--- src/rtl/cmd_queue.sv ---
// cmd_queue: in-order RoCC command buffer that drops non-memory functs (only store/load pass).
// Optional same-cycle empty-queue bypass is enabled by defining CMD_QUEUE_BYPASS_EN.
module cmd_queue #(
  parameter int DEPTH = 4,
  parameter int CW    = $clog2(DEPTH) + 1
) (
  input  logic          clk,
  input  logic          rst,
  input  logic [159:0]  in_cmd,
  input  logic          in_cmd_vld,
  output logic          in_cmd_rdy,
  output logic [159:0]  out_cmd,
  output logic          out_cmd_vld,
  input  logic          out_cmd_rdy,
  output logic [CW-1:0] count,
  output logic [7:0]    err_cnt
);
  localparam int AW = $clog2(DEPTH);
  localparam logic [CW-1:0] FULL = CW'(DEPTH);

  logic [159:0]  mem_q [DEPTH];
  logic [AW-1:0] head_q, head_d;
  logic [AW-1:0] tail_q, tail_d;
  logic [CW-1:0] count_q, count_d;
  logic [7:0]    err_q, err_d;
  logic          legal, empty, push, store, pop, bypass;

  assign legal      = (in_cmd[6:0] == 7'd0) || (in_cmd[6:0] == 7'd1);
  assign empty      = (count_q == '0);
  assign in_cmd_rdy = !rst && (count_q != FULL);
  assign push       = in_cmd_vld && in_cmd_rdy;

`ifdef CMD_QUEUE_BYPASS_EN
  // A legal word arriving at an empty queue with a ready consumer skips storage entirely.
  assign bypass      = push && legal && empty && out_cmd_rdy;
  assign out_cmd_vld = !empty || bypass;
  assign out_cmd     = bypass ? in_cmd : mem_q[head_q];
`else
  assign bypass      = 1'b0;
  assign out_cmd_vld = !empty;
  assign out_cmd     = mem_q[head_q];
`endif

  assign store = push && legal && !bypass;
  assign pop   = !empty && out_cmd_rdy;

  always_comb begin
    head_d  = head_q;
    tail_d  = tail_q;
    count_d = count_q;
    err_d   = err_q;
    if (pop)   head_d = head_q + AW'(1);
    if (store) tail_d = tail_q + AW'(1);
    if (store && !pop)      count_d = count_q + CW'(1);
    else if (!store && pop) count_d = count_q - CW'(1);
    // Dropped words still complete the handshake; the counter saturates instead of wrapping.
    if (push && !legal && (err_q != 8'hFF)) err_d = err_q + 8'd1;
  end

  always_ff @(posedge clk) begin
    if (store) mem_q[tail_q] <= in_cmd;
  end

  always_ff @(posedge clk) begin
    if (rst) begin
      head_q  <= '0;
      tail_q  <= '0;
      count_q <= '0;
      err_q   <= '0;
    end else begin
      head_q  <= head_d;
      tail_q  <= tail_d;
      count_q <= count_d;
      err_q   <= err_d;
    end
  end

  assign count   = count_q;
  assign err_cnt = err_q;
endmodule
--- config.mk ---
export PLATFORM = asap7
export DESIGN_NAME = cmd_queue
export DESIGN_NICKNAME = d
export VERILOG_FILES = /design/src/rtl/cmd_queue.sv
export SDC_FILE = /design/constraint.sdc
export NUM_CORES = 1
export LEC_CHECK = 0
export ABC_AREA = 1
export BUFFER_PORTS_ARGS = -buffer_cell BUFx3_ASAP7_75t_R
export CAP_MARGIN = 0
export CORE_ASPECT_RATIO = 1.4
export CORE_UTILIZATION = 30
export CORNER = TC
export DETAILED_ROUTE_END_ITERATION = 16
export GPL_TIMING_DRIVEN = 0
export PLACE_DENSITY = 0.48
export SYNTH_ARGS = -nofsm -noshare
export SYNTH_HDL_FRONTEND = slang
export SYNTH_SLANG_ARGS = --single-unit
--- constraint.sdc ---
# times in ps, capacitances in fF
create_clock -name clk -period 350 [get_ports clk]
set_input_delay 35 -clock clk [delete_from_list [all_inputs] [get_ports clk]]
set_output_delay 35 -clock clk [all_outputs]
set_load 10 [all_outputs]
==> metrics.txt, run 1 <==
most frequent cells in the layout AO21x1 (1103), DFFHQNx1 (656), NOR2x1 (499); first-iteration detailed-routing DRC count 481; Worst Hold Class in2reg; DPL Wire Length 8.037 mm; reg2reg setup slack -8 ps; final setup fails 254; synthesized cell area slightly above 400 sq um; Pre-Repair DR Iteration Count 4; Core Box Area roughly 1300 sq um; Max Cap Viol 0; final wirelength 12.21 mm; Slew headroom 0.7007; clk_skew 7.445 ps; Cell Pwr Density 14930 nW/um^2; Hold Path Stages 4; Reg area 191.6 sq um; RePlAce Congestion 0.5422; pre-CTS setup slack -60.34 ps; crit path capture type output port; CTS sink cnt 657; die area 1509 sq um; Antenna diodes 0; TritonCTS clock tree built; Slew @ Worst Pin 95.77 ps; Crit Reg-Reg Startpoint count[0]; Cells after Synth 3063; register area share after synthesis 0.4712; GR Util All Layers 0.09105; M4 Wirelength between 800 and 900 um; Seq cells post-synth 657; Std-Cell Rows 161; Worst R2R End mem_q[1][39]; status finished, violations left; share of layout cells above drive strength 1 0.3453; Max Clock Freq 2621 MHz; Fin. Hold Viols 0; Ports 337; Via Count 30173; root buffer cell BUFx16f; Final ANT Viol Nets 0; Die Ht 45.56 um; GR Overflow Total 0; RSZ-0062 raised after global routing yes; chip width 33.11 um; setup TNS -3134 ps; Syn Nets about 3200; CP Max Fanout 10; Worst-path clk slew approximately 20 ps; arrival time worst endpoint 347 ps; # nets final just over 4000; vias per inst a little under 7; WL/cell 2.780 um; startpoint class of the critical path flip-flop; max-slew violations 0; worst skew pair latency 85 ps; clk buf depth 3; fill count 6758; Hold Crit Endpoint mem_q[0][153]; Multi-input gate area 191.6 sq um; final worst slack -31.51 ps; commonest non-fill, non-tap cell in the layout AO21x1; HP Start in_cmd[153]; WS Path Type reg2out; leakage power approximately 620 nW; Data required, critical path 315 ps; DRC errors left 0; CTS H-tree lvls 2; depth of the worst register-to-register path 11; cts bufs inserted 38; library cells used by synthesis 25; P&R area growth vs syn 32.07%; Port Buffers 335; post-layout min period 381.5 ps; Routed M3 length roughly 6.0 mm; failing checks negative setup slack; largest net degree at the start of global routing 24; first-pass GRT wire length 16.91 mm; Post-Syn Area per Cell 0.1327 sq um; vias in the first global route 27473; Worst VDD drop 7.751 mV; Initial Util 0.3012; M2 Routed Length 5.194 mm; crit share post-route 1.090; Yosys warning count 1
Yosys cell counts, drive strengths merged:
master | count | area [sq um]
AND2 | 1 | 0.08748
AND3 | 5 | 0.4374
AND4 | 3 | 0.3062
AO21 | 1103 | 96.49
AOI21 | 10 | 1.166
BUF | 247 | 23.68
DFFHQN | 657 | 191.6
INV | 26 | 1.283
NAND2 | 335 | 29.36
NAND3 | 1 | 0.1604
NOR2 | 500 | 43.80
OA21 | 160 | 16.33
OAI21 | 5 | 0.5832
OR2 | 1 | 0.08748
OR3 | 3 | 0.2770
XOR2 | 6 | 0.9623
cells by family after synthesis:
group / count (synthesis) / synth area share
compound gates: 1278 / 0.2818
xor+xnor: 6 / 0.002367
buf+inv: 273 / 0.06139
flops: 657 / 0.4712
simple gates: 849 / 0.1833
sequential cells by signal (all words and copies together) (netlist names), named ones only:
signal and cells:
mem_q 640, tail_q 2, count 3, head_q 2
err_cnt 8
cell type report:
class | count | share of cell area
multi-input cells | 2133 | 0.3569
inverters | 26 | 0.002769
repair buffers | 859 | 0.1556
clock buffers | 62 | 0.03921
plain buffers | 244 | 0.06484
well taps | 403 | 0.02188
clock inverters | 7 | 0.002036
flip-flops and latches | 657 | 0.3568
worst max-delay path, cell delays in order, from the launching register on:
cell	delay (ps)
DFFHQNx1	53
BUFx6f	25
BUFx10	33
BUFx6f	30
AO21x1	23
AO21x1	23
NAND2x1	26
BUFx6f	31
stage by stage:
stage | util | area [sq um] | total power [W] | cells | hold WS, ps
floorplan | - | 406.6 | 0.004612 | 3063 | 43.20
global placement | 0.3317 | 447.7 | 0.005340 | 3801 | 50.27
detailed placement | 0.3317 | 447.7 | 0.005340 | 3801 | 50.31
CTS | 0.3819 | 515.5 | 0.007950 | 4307 | 0.09378
global route | 0.3978 | 537.0 | 0.008235 | 4391 | 2.562
finish | 0.3978 | 537.0 | 0.008019 | 4391 | 8.649
report_power, final:
| part | switching [W] | internal [W] |
|---|---|---|
| logic | 0.00191 | 0.00144 |
| clock network | 0.000838 | 0.00134 |
| registers | 0.0000793 | 0.00241 |
| total | 0.00283 | 0.00519 |
per-layer routing:
| metal | global-route usage | share of wire | vias up |
|---|---|---|---|
| M1 | - | - | 12028 |
| M2 | 0.2166 | 0.43 | 16837 |
| M3 | 0.1882 | 0.49 | 1121 |
| M4 | 0.02392 | 0.067 | 187 |
| M5 | 0.01315 | 0.018 | 0 |
| M6 | 0 | 0 | 0 |
| M7 | 0 | 0 | - |
how the worst max path moves through the flow:
stage                     slack [ps]      start           end
after floorplan                   23   count[0]      count[0]
after global placement           -63  flip-flop  out_cmd[145]
after detailed placement         -60  flip-flop  out_cmd[145]
after CTS                        -44  flip-flop  out_cmd[117]
after global routing             -50  flip-flop   out_cmd[57]
final                            -32  flip-flop   out_cmd[57]
what timing repair did:
item	in CTS	in global routing
hold buffers	430	0
cloned	5	41
setup buffers	4	46
hold endpoints to repair	633	0
pin swaps	10	44
setup endpoints to repair	643	594
resized for setup	479	265
Power figures use the tool's default switching activity.
==> run 2, diff against run 1 <==
Settings changed: CORE_ASPECT_RATIO 1.4 to 0.7, PLACE_DENSITY 0.48 to unset.
==> run 2 against run 1 <==
The flow still finishes with violations (negative setup slack). Hold slack got worse by 1.4 ps. Critical path depth rose by 2. Clock-buffer cell count fell by 12. Largest power group unchanged. Core utilization fell by 1.2 points. Largest cell class is now registers. Total power fell by 3.1%. Global-route usage fell by 0.15 points. Sequential power barely moved. Final cell count fell by 4.1%. Clock skew fell by 0.14 ps.
==> metrics.txt, run 2 (synthesis gave the netlist of run 1 again) <==
P&R area growth vs syn 27.39% (was 32.07%); Final ANT Viol Nets 0 (unchanged); final worst slack -42.37 ps (was -31.51 ps); first-pass GRT wire length 16.66 mm (was 16.91 mm); Worst path slowest cell DFFHQNx1 (unchanged); M3 usage 0.1689 (was 0.1882); GR Overflow Total 0 (unchanged); Ports 337 (unchanged); share of layout cells above drive strength 1 0.3280 (was 0.3453); M2 GRT Util 0.2267 (was 0.2166); Combinational Power Share 0.424 (was 0.417); Post-Place Cells 3681 (was 3801); Data required, critical path 315 ps (about the same); final setup fails 160 (was 254); Pre-Repair DR Iteration Count 4 (unchanged); CP Max Fanout 5 (was 10); clk buf depth 3 (unchanged); leakage power 586.9 nW (was 622.9 nW); Seq pwr share 0.320 (was 0.311); Via Count 30618 (was 30173); M4 Wirelength 847 um (was 822 um); chip width 46.00 um (was 33.11 um); Worst VDD drop 5.050 mV (was 7.751 mV); Cell Pwr Density 15000 nW/um^2 (was 14930 nW/um^2); pre-CTS setup slack -52.94 ps (was -60.34 ps); non-filler cells, final 4210 (was 4391); Largest register FFs 640 (unchanged); Int Pwr 0.004976 W (was 0.005192 W); CTS H-tree lvls 2 (unchanged); Max Clock Freq 2549 MHz (was 2621 MHz); DPL Wire Length 7.886 mm (was 8.037 mm); crit path capture type output port (unchanged); startpoint class of the critical path flip-flop (unchanged); net switching power 0.002792 W (was 0.002826 W); Std-Cell Rows 113 (was 161); global route hottest layer M2 (unchanged); RePlAce Congestion 0.5435 (was 0.5422); Fin. Hold Viols 0 (unchanged); Worst Hold Class in2reg (unchanged); Antenna diodes 0 (unchanged); GR Util All Layers 0.08956 (was 0.09105); arrival time worst endpoint 357 ps (was 347 ps); DRC errors left 0 (unchanged); vias per inst 7.273 (was 6.872); reg2reg setup slack 15 ps (was -8 ps); crit share post-route 1.121 (was 1.090); commonest non-fill, non-tap cell in the layout AO21x1 (unchanged); die area 1509 sq um (about the same); largest net degree at the start of global routing 26 (was 24); post-layout min period 392.4 ps (was 381.5 ps); clock network fraction of design power 0.256 (was 0.272); Core Box Area 1341 sq um (was 1350 sq um); # nets final 4067 (was 4123); root buffer cell BUFx16f (unchanged); status finished, violations left (unchanged); RSZ-0062 raised after global routing yes (unchanged); WL/cell 2.738 um (was 2.780 um); CTS sink cnt 657 (unchanged); Worst-path clk slew 19 ps (was 20 ps); worst skew pair latency 86 ps (was 85 ps); setup TNS -3852 ps (was -3134 ps); clk_skew 7.309 ps (was 7.445 ps); Finished Core Util 0.3862 (was 0.3978); GR Util M4 0.01884 (was 0.02392); first-iteration detailed-routing DRC count 572 (was 481); final wirelength 11.53 mm (was 12.21 mm); Initial Util 0.3032 (was 0.3012); WS Path Type reg2out (unchanged); CP max stage delay 54 ps (was 53 ps); TritonCTS clock tree built (unchanged); Routed M3 length 5.119 mm (was 5.968 mm); Net Sw Frac 0.3594 (was 0.3524); Die Ht 32.80 um (was 45.56 um); Slew headroom 0.7049 (was 0.7007); worst-path cell chain BUFx6f, INVx8, BUFx16f, BUFx12f, BUFx12f, AO21x1, AO21x1, NAND2x1, BUFx6f (was BUFx6f, BUFx10, BUFx6f, AO21x1, AO21x1, NAND2x1, BUFx6f); Reg with most FFs mem_q (unchanged); Max Cap Viol 0 (unchanged); cts bufs inserted 37 (was 38); max-slew violations 0 (unchanged); failing checks negative setup slack (unchanged); vias in the first global route 27953 (was 27473); Port Buffers 335 (unchanged); Slew @ Worst Pin 94.43 ps (was 95.77 ps); M2 Routed Length 5.068 mm (was 5.194 mm); Pwr Total 0.007768 W (was 0.008019 W); most frequent cells in the layout AO21x1 (1103), DFFHQNx1 (657), NOR2x1 (499) (was AO21x1 (1103), DFFHQNx1 (656), NOR2x1 (499))
[run 2: cell count changes in the layout (fill, tap and decap cells not counted), moves of 7 or more]
cell,change
BUFx12f,-33
NAND2x1,+27
NAND2x2,-27
BUFx2,+11
BUFx4,-11
BUFx3,-10
BUFx6f,-9
BUFx4f,-7
[run 2: layer usage]
layer  vias to the layer above  part of all wire
M5                           2             0.043
M3                        1562              0.44
M4                         328             0.073
M2                       16815              0.44
M7                           -                 0
M1                       11911                 -
M6                           0                 0
[run 2: layout make-up]
type	instances	area, sq um
fillers	6413	823.1
flip-flops and latches	657	191.6
well taps	283	8.252
plain buffers	247	30.91
multi-input cells	2133	190.1
clock buffers	50	17.98
inverters	26	1.487
repair buffers	801	76.11
clock inverters	13	1.589
[run 2: timing repair]
action / CTS / global route
setup buffers: 12 / 10
cloned: 14 / 2
hold endpoints to repair: 633 / 0
pin swaps: 71 / 60
resized for setup: 529 / 74
hold buffers: 428 / 0
endpoints found under the setup margin: 294 / 229
[run 2: through the flow]
step | hold slack, ps | cell area [sq um]
2_1_floorplan | 43.20 | 406.6
3_3_place_gp | 49.87 | 444.2
3_5_place_dp | 50.02 | 444.2
4_1_cts | 0.02878 | 513.8
5_1_grt | 1.281 | 518.0
6_report | 7.223 | 518.0
[run 2: path summary, 6_finish.rpt]
path	startpoint	to	cells past startpoint
max	flip-flop	out_cmd[123]	9
min	in_cmd[144]	mem_q[0][144]	4
max reg2reg	count[1]	mem_q[3][116]	10
min reg2reg	mem_q[3][4]	mem_q[3][4]	1
[run 2: power by group through the flow]
stage	registers, W	logic (W)	clock network (W)
6_report	0.00249	0.00330	0.00199
5_1_grt	0.00249	0.00341	0.00207
4_1_cts	0.00249	0.00327	0.00200
3_5_place_dp	0.00256	0.00276	0
3_3_place_gp	0.00256	0.00276	0
2_1_floorplan	0.00256	0.00206	0
[run 2: critical path, delay by kind of cell (launching register included)]
kind	cells	cell delay [ps]
AOI/OAI and AO/OA	2	47
and+or+nand+nor	1	17
buffers and inverters	6	131
DFF	1	54
==> run 3, diff against run 2 <==
Settings changed: BUFFER_PORTS_ARGS -buffer_cell BUFx3_ASAP7_75t_R to -buffer_cell BUFx2_ASAP7_75t_R, CTS_BUF_LIST set to BUFx8_ASAP7_75t_R.
==> run 3 against run 2 <==
The flow still finishes with violations (negative setup slack). Combinational power increased by 10%. Routed wire length increased by 3.6%. Die area unchanged. Register-to-register slack got worse by 4 ps. Total power increased by 1.4%. Non-clock buffer count increased by 174. Clock skew decreased by 0.079 ps. Hold slack improved by 6.5 ps. Largest power group unchanged.
==> metrics.txt, run 3 (synthesis gave the netlist of run 1 again) <==
GR Overflow Total 0 (unchanged); WS Path Type reg2out (unchanged); reg2reg setup slack 11 ps (was 15 ps); worst-path cell chain BUFx6f, BUFx6f, BUFx12f, BUFx6f, AO21x1, AO21x1, NAND2x1, BUFx6f (was BUFx6f, INVx8, BUFx16f, BUFx12f, BUFx12f, AO21x1, AO21x1, NAND2x1, BUFx6f); Worst VDD drop 4.274 mV (was 5.050 mV); Worst path slowest cell DFFHQNx1 (unchanged); Slew @ Worst Pin 76.63 ps (was 94.43 ps); # nets final 4283 (was 4067); cts bufs inserted 79 (was 37); CTS sink cnt 657 (unchanged); max-slew violations 0 (unchanged); first-pass GRT wire length 17.14 mm (was 16.66 mm); RSZ-0062 raised after global routing yes (unchanged); startpoint class of the critical path flip-flop (unchanged); Pwr Total 0.007880 W (was 0.007768 W); DRC errors left 0 (unchanged); clk_skew 7.230 ps (was 7.309 ps); Worst Hold Class in2reg (unchanged); vias in the first global route 29085 (was 27953); Reg with most FFs mem_q (unchanged); chip width 46.00 um (unchanged); Std-Cell Rows 113 (unchanged); Pre-Repair DR Iteration Count 4 (unchanged); Max Cap Viol 0 (unchanged); WL/cell 2.680 um (was 2.738 um); arrival time worst endpoint 370 ps (was 357 ps); GR Util All Layers 0.09237 (was 0.08956); worst skew pair latency 99 ps (was 86 ps); Fin. Hold Viols 0 (unchanged); RePlAce Congestion 0.5484 (was 0.5435); most frequent cells in the layout AO21x1 (1103), BUFx2 (787), DFFHQNx1 (657) (was AO21x1 (1103), DFFHQNx1 (657), NOR2x1 (499)); die area 1509 sq um (unchanged); Final ANT Viol Nets 0 (unchanged); P&R area growth vs syn 31.17% (was 27.39%); pre-CTS setup slack -61.74 ps (was -52.94 ps); Worst-path clk slew 16 ps (was 19 ps); status finished, violations left (unchanged); Largest register FFs 640 (unchanged); final setup fails 160 (unchanged); final wirelength 11.94 mm (was 11.53 mm); largest net degree at the start of global routing 13 (was 26); TritonCTS clock tree built (unchanged); final worst slack -54.60 ps (was -42.37 ps); commonest non-fill, non-tap cell in the layout AO21x1 (unchanged); CP Max Fanout 10 (was 5); Crit Reg-Reg Startpoint count[1] (unchanged); CP max stage delay 52 ps (was 54 ps); clk buf depth 3 (unchanged); Ports 337 (unchanged); share of layout cells above drive strength 1 0.3630 (was 0.3280); DPL Wire Length 7.872 mm (was 7.886 mm); first-iteration detailed-routing DRC count 451 (was 572); root buffer cell BUFx8 (was BUFx16f); Die Ht 32.80 um (unchanged); Core Box Area 1341 sq um (unchanged); crit path capture type output port (unchanged); Initial Util 0.3032 (unchanged); crit share post-route 1.156 (was 1.121); Max Clock Freq 2472 MHz (was 2549 MHz); Via Count 31891 (was 30618); Hold Slack 13.76 ps (was 7.223 ps); most frequent CP cell BUFx6f; HP Start in_cmd[125] (was in_cmd[144]); CTS H-tree lvls 3 (was 2); setup TNS -6297 ps (was -3852 ps); vias per inst 7.155 (was 7.273); Port Buffers 335 (unchanged); Cell Pwr Density 14780 nW/um^2 (was 15000 nW/um^2); failing checks negative setup slack (unchanged); post-layout min period 404.6 ps (was 392.4 ps); Data required, critical path 315 ps (about the same); Slew headroom 0.7605 (was 0.7049); Antenna diodes 0 (unchanged); leakage power 607.4 nW (was 586.9 nW)
## run 3: through the flow
step / instance area [sq um] / instances / util
3_5_place_dp: 439.3 / 3681 / 0.3275
5_1_grt: 533.3 / 4457 / 0.3977
2_1_floorplan: 406.6 / 3063 / -
3_3_place_gp: 439.3 / 3681 / 0.3275
6_report: 533.3 / 4457 / 0.3977
4_1_cts: 523.3 / 4424 / 0.3902
## run 3: critical path: cells and delay by family, from the launching register on
kind / cells / cell delay (ps)
AO/OA/AOI/OAI: 2 / 48
buffers and inverters: 5 / 131
flip-flops: 1 / 52
AND/OR/NAND/NOR: 1 / 22
## run 3: worst paths after layout
check	cells past startpoint	endpoint
hold / removal	5	mem_q[2][125]
hold reg to reg	1	mem_q[3][4]
setup / recovery	8	out_cmd[101]
setup reg to reg	10	mem_q[3][111]
## run 3: layout make-up
cell class	instances	area (sq um)
multi-input combinational	2133	190.1
clock inverter	42	2.289
timing repair buffer	982	90.41
fill	6502	807.8
buffer	240	32.79
clock buffer	94	16.45
tap	283	8.252
sequential	657	191.6
inverter	26	1.487
## run 3: timing repair
item	CTS	global route
setup buffers	13	27
hold buffers	578	1
pin swaps	39	60
endpoints found under the setup margin	284	281
gates cloned	16	14
resized for setup	697	184
endpoints found under the hold margin	633	1
## run 3: power by group
part           switching (W)  internal [W]  total (W)
sequential         0.0000771       0.00242    0.00249
combinational        0.00198       0.00165    0.00363
clock               0.000827      0.000934    0.00176
total                0.00288       0.00500    0.00788
## run 3: routing by layer
layer  vias to the layer above  GRT usage  wire length, um
M2                       17436     0.2327             5270
M5                           2    0.02456              504
M1                       12374          -                -
M3                        1696     0.1737             5289
M6                           0          0                0
M7                           -          0                0
M4                         383    0.02182              879
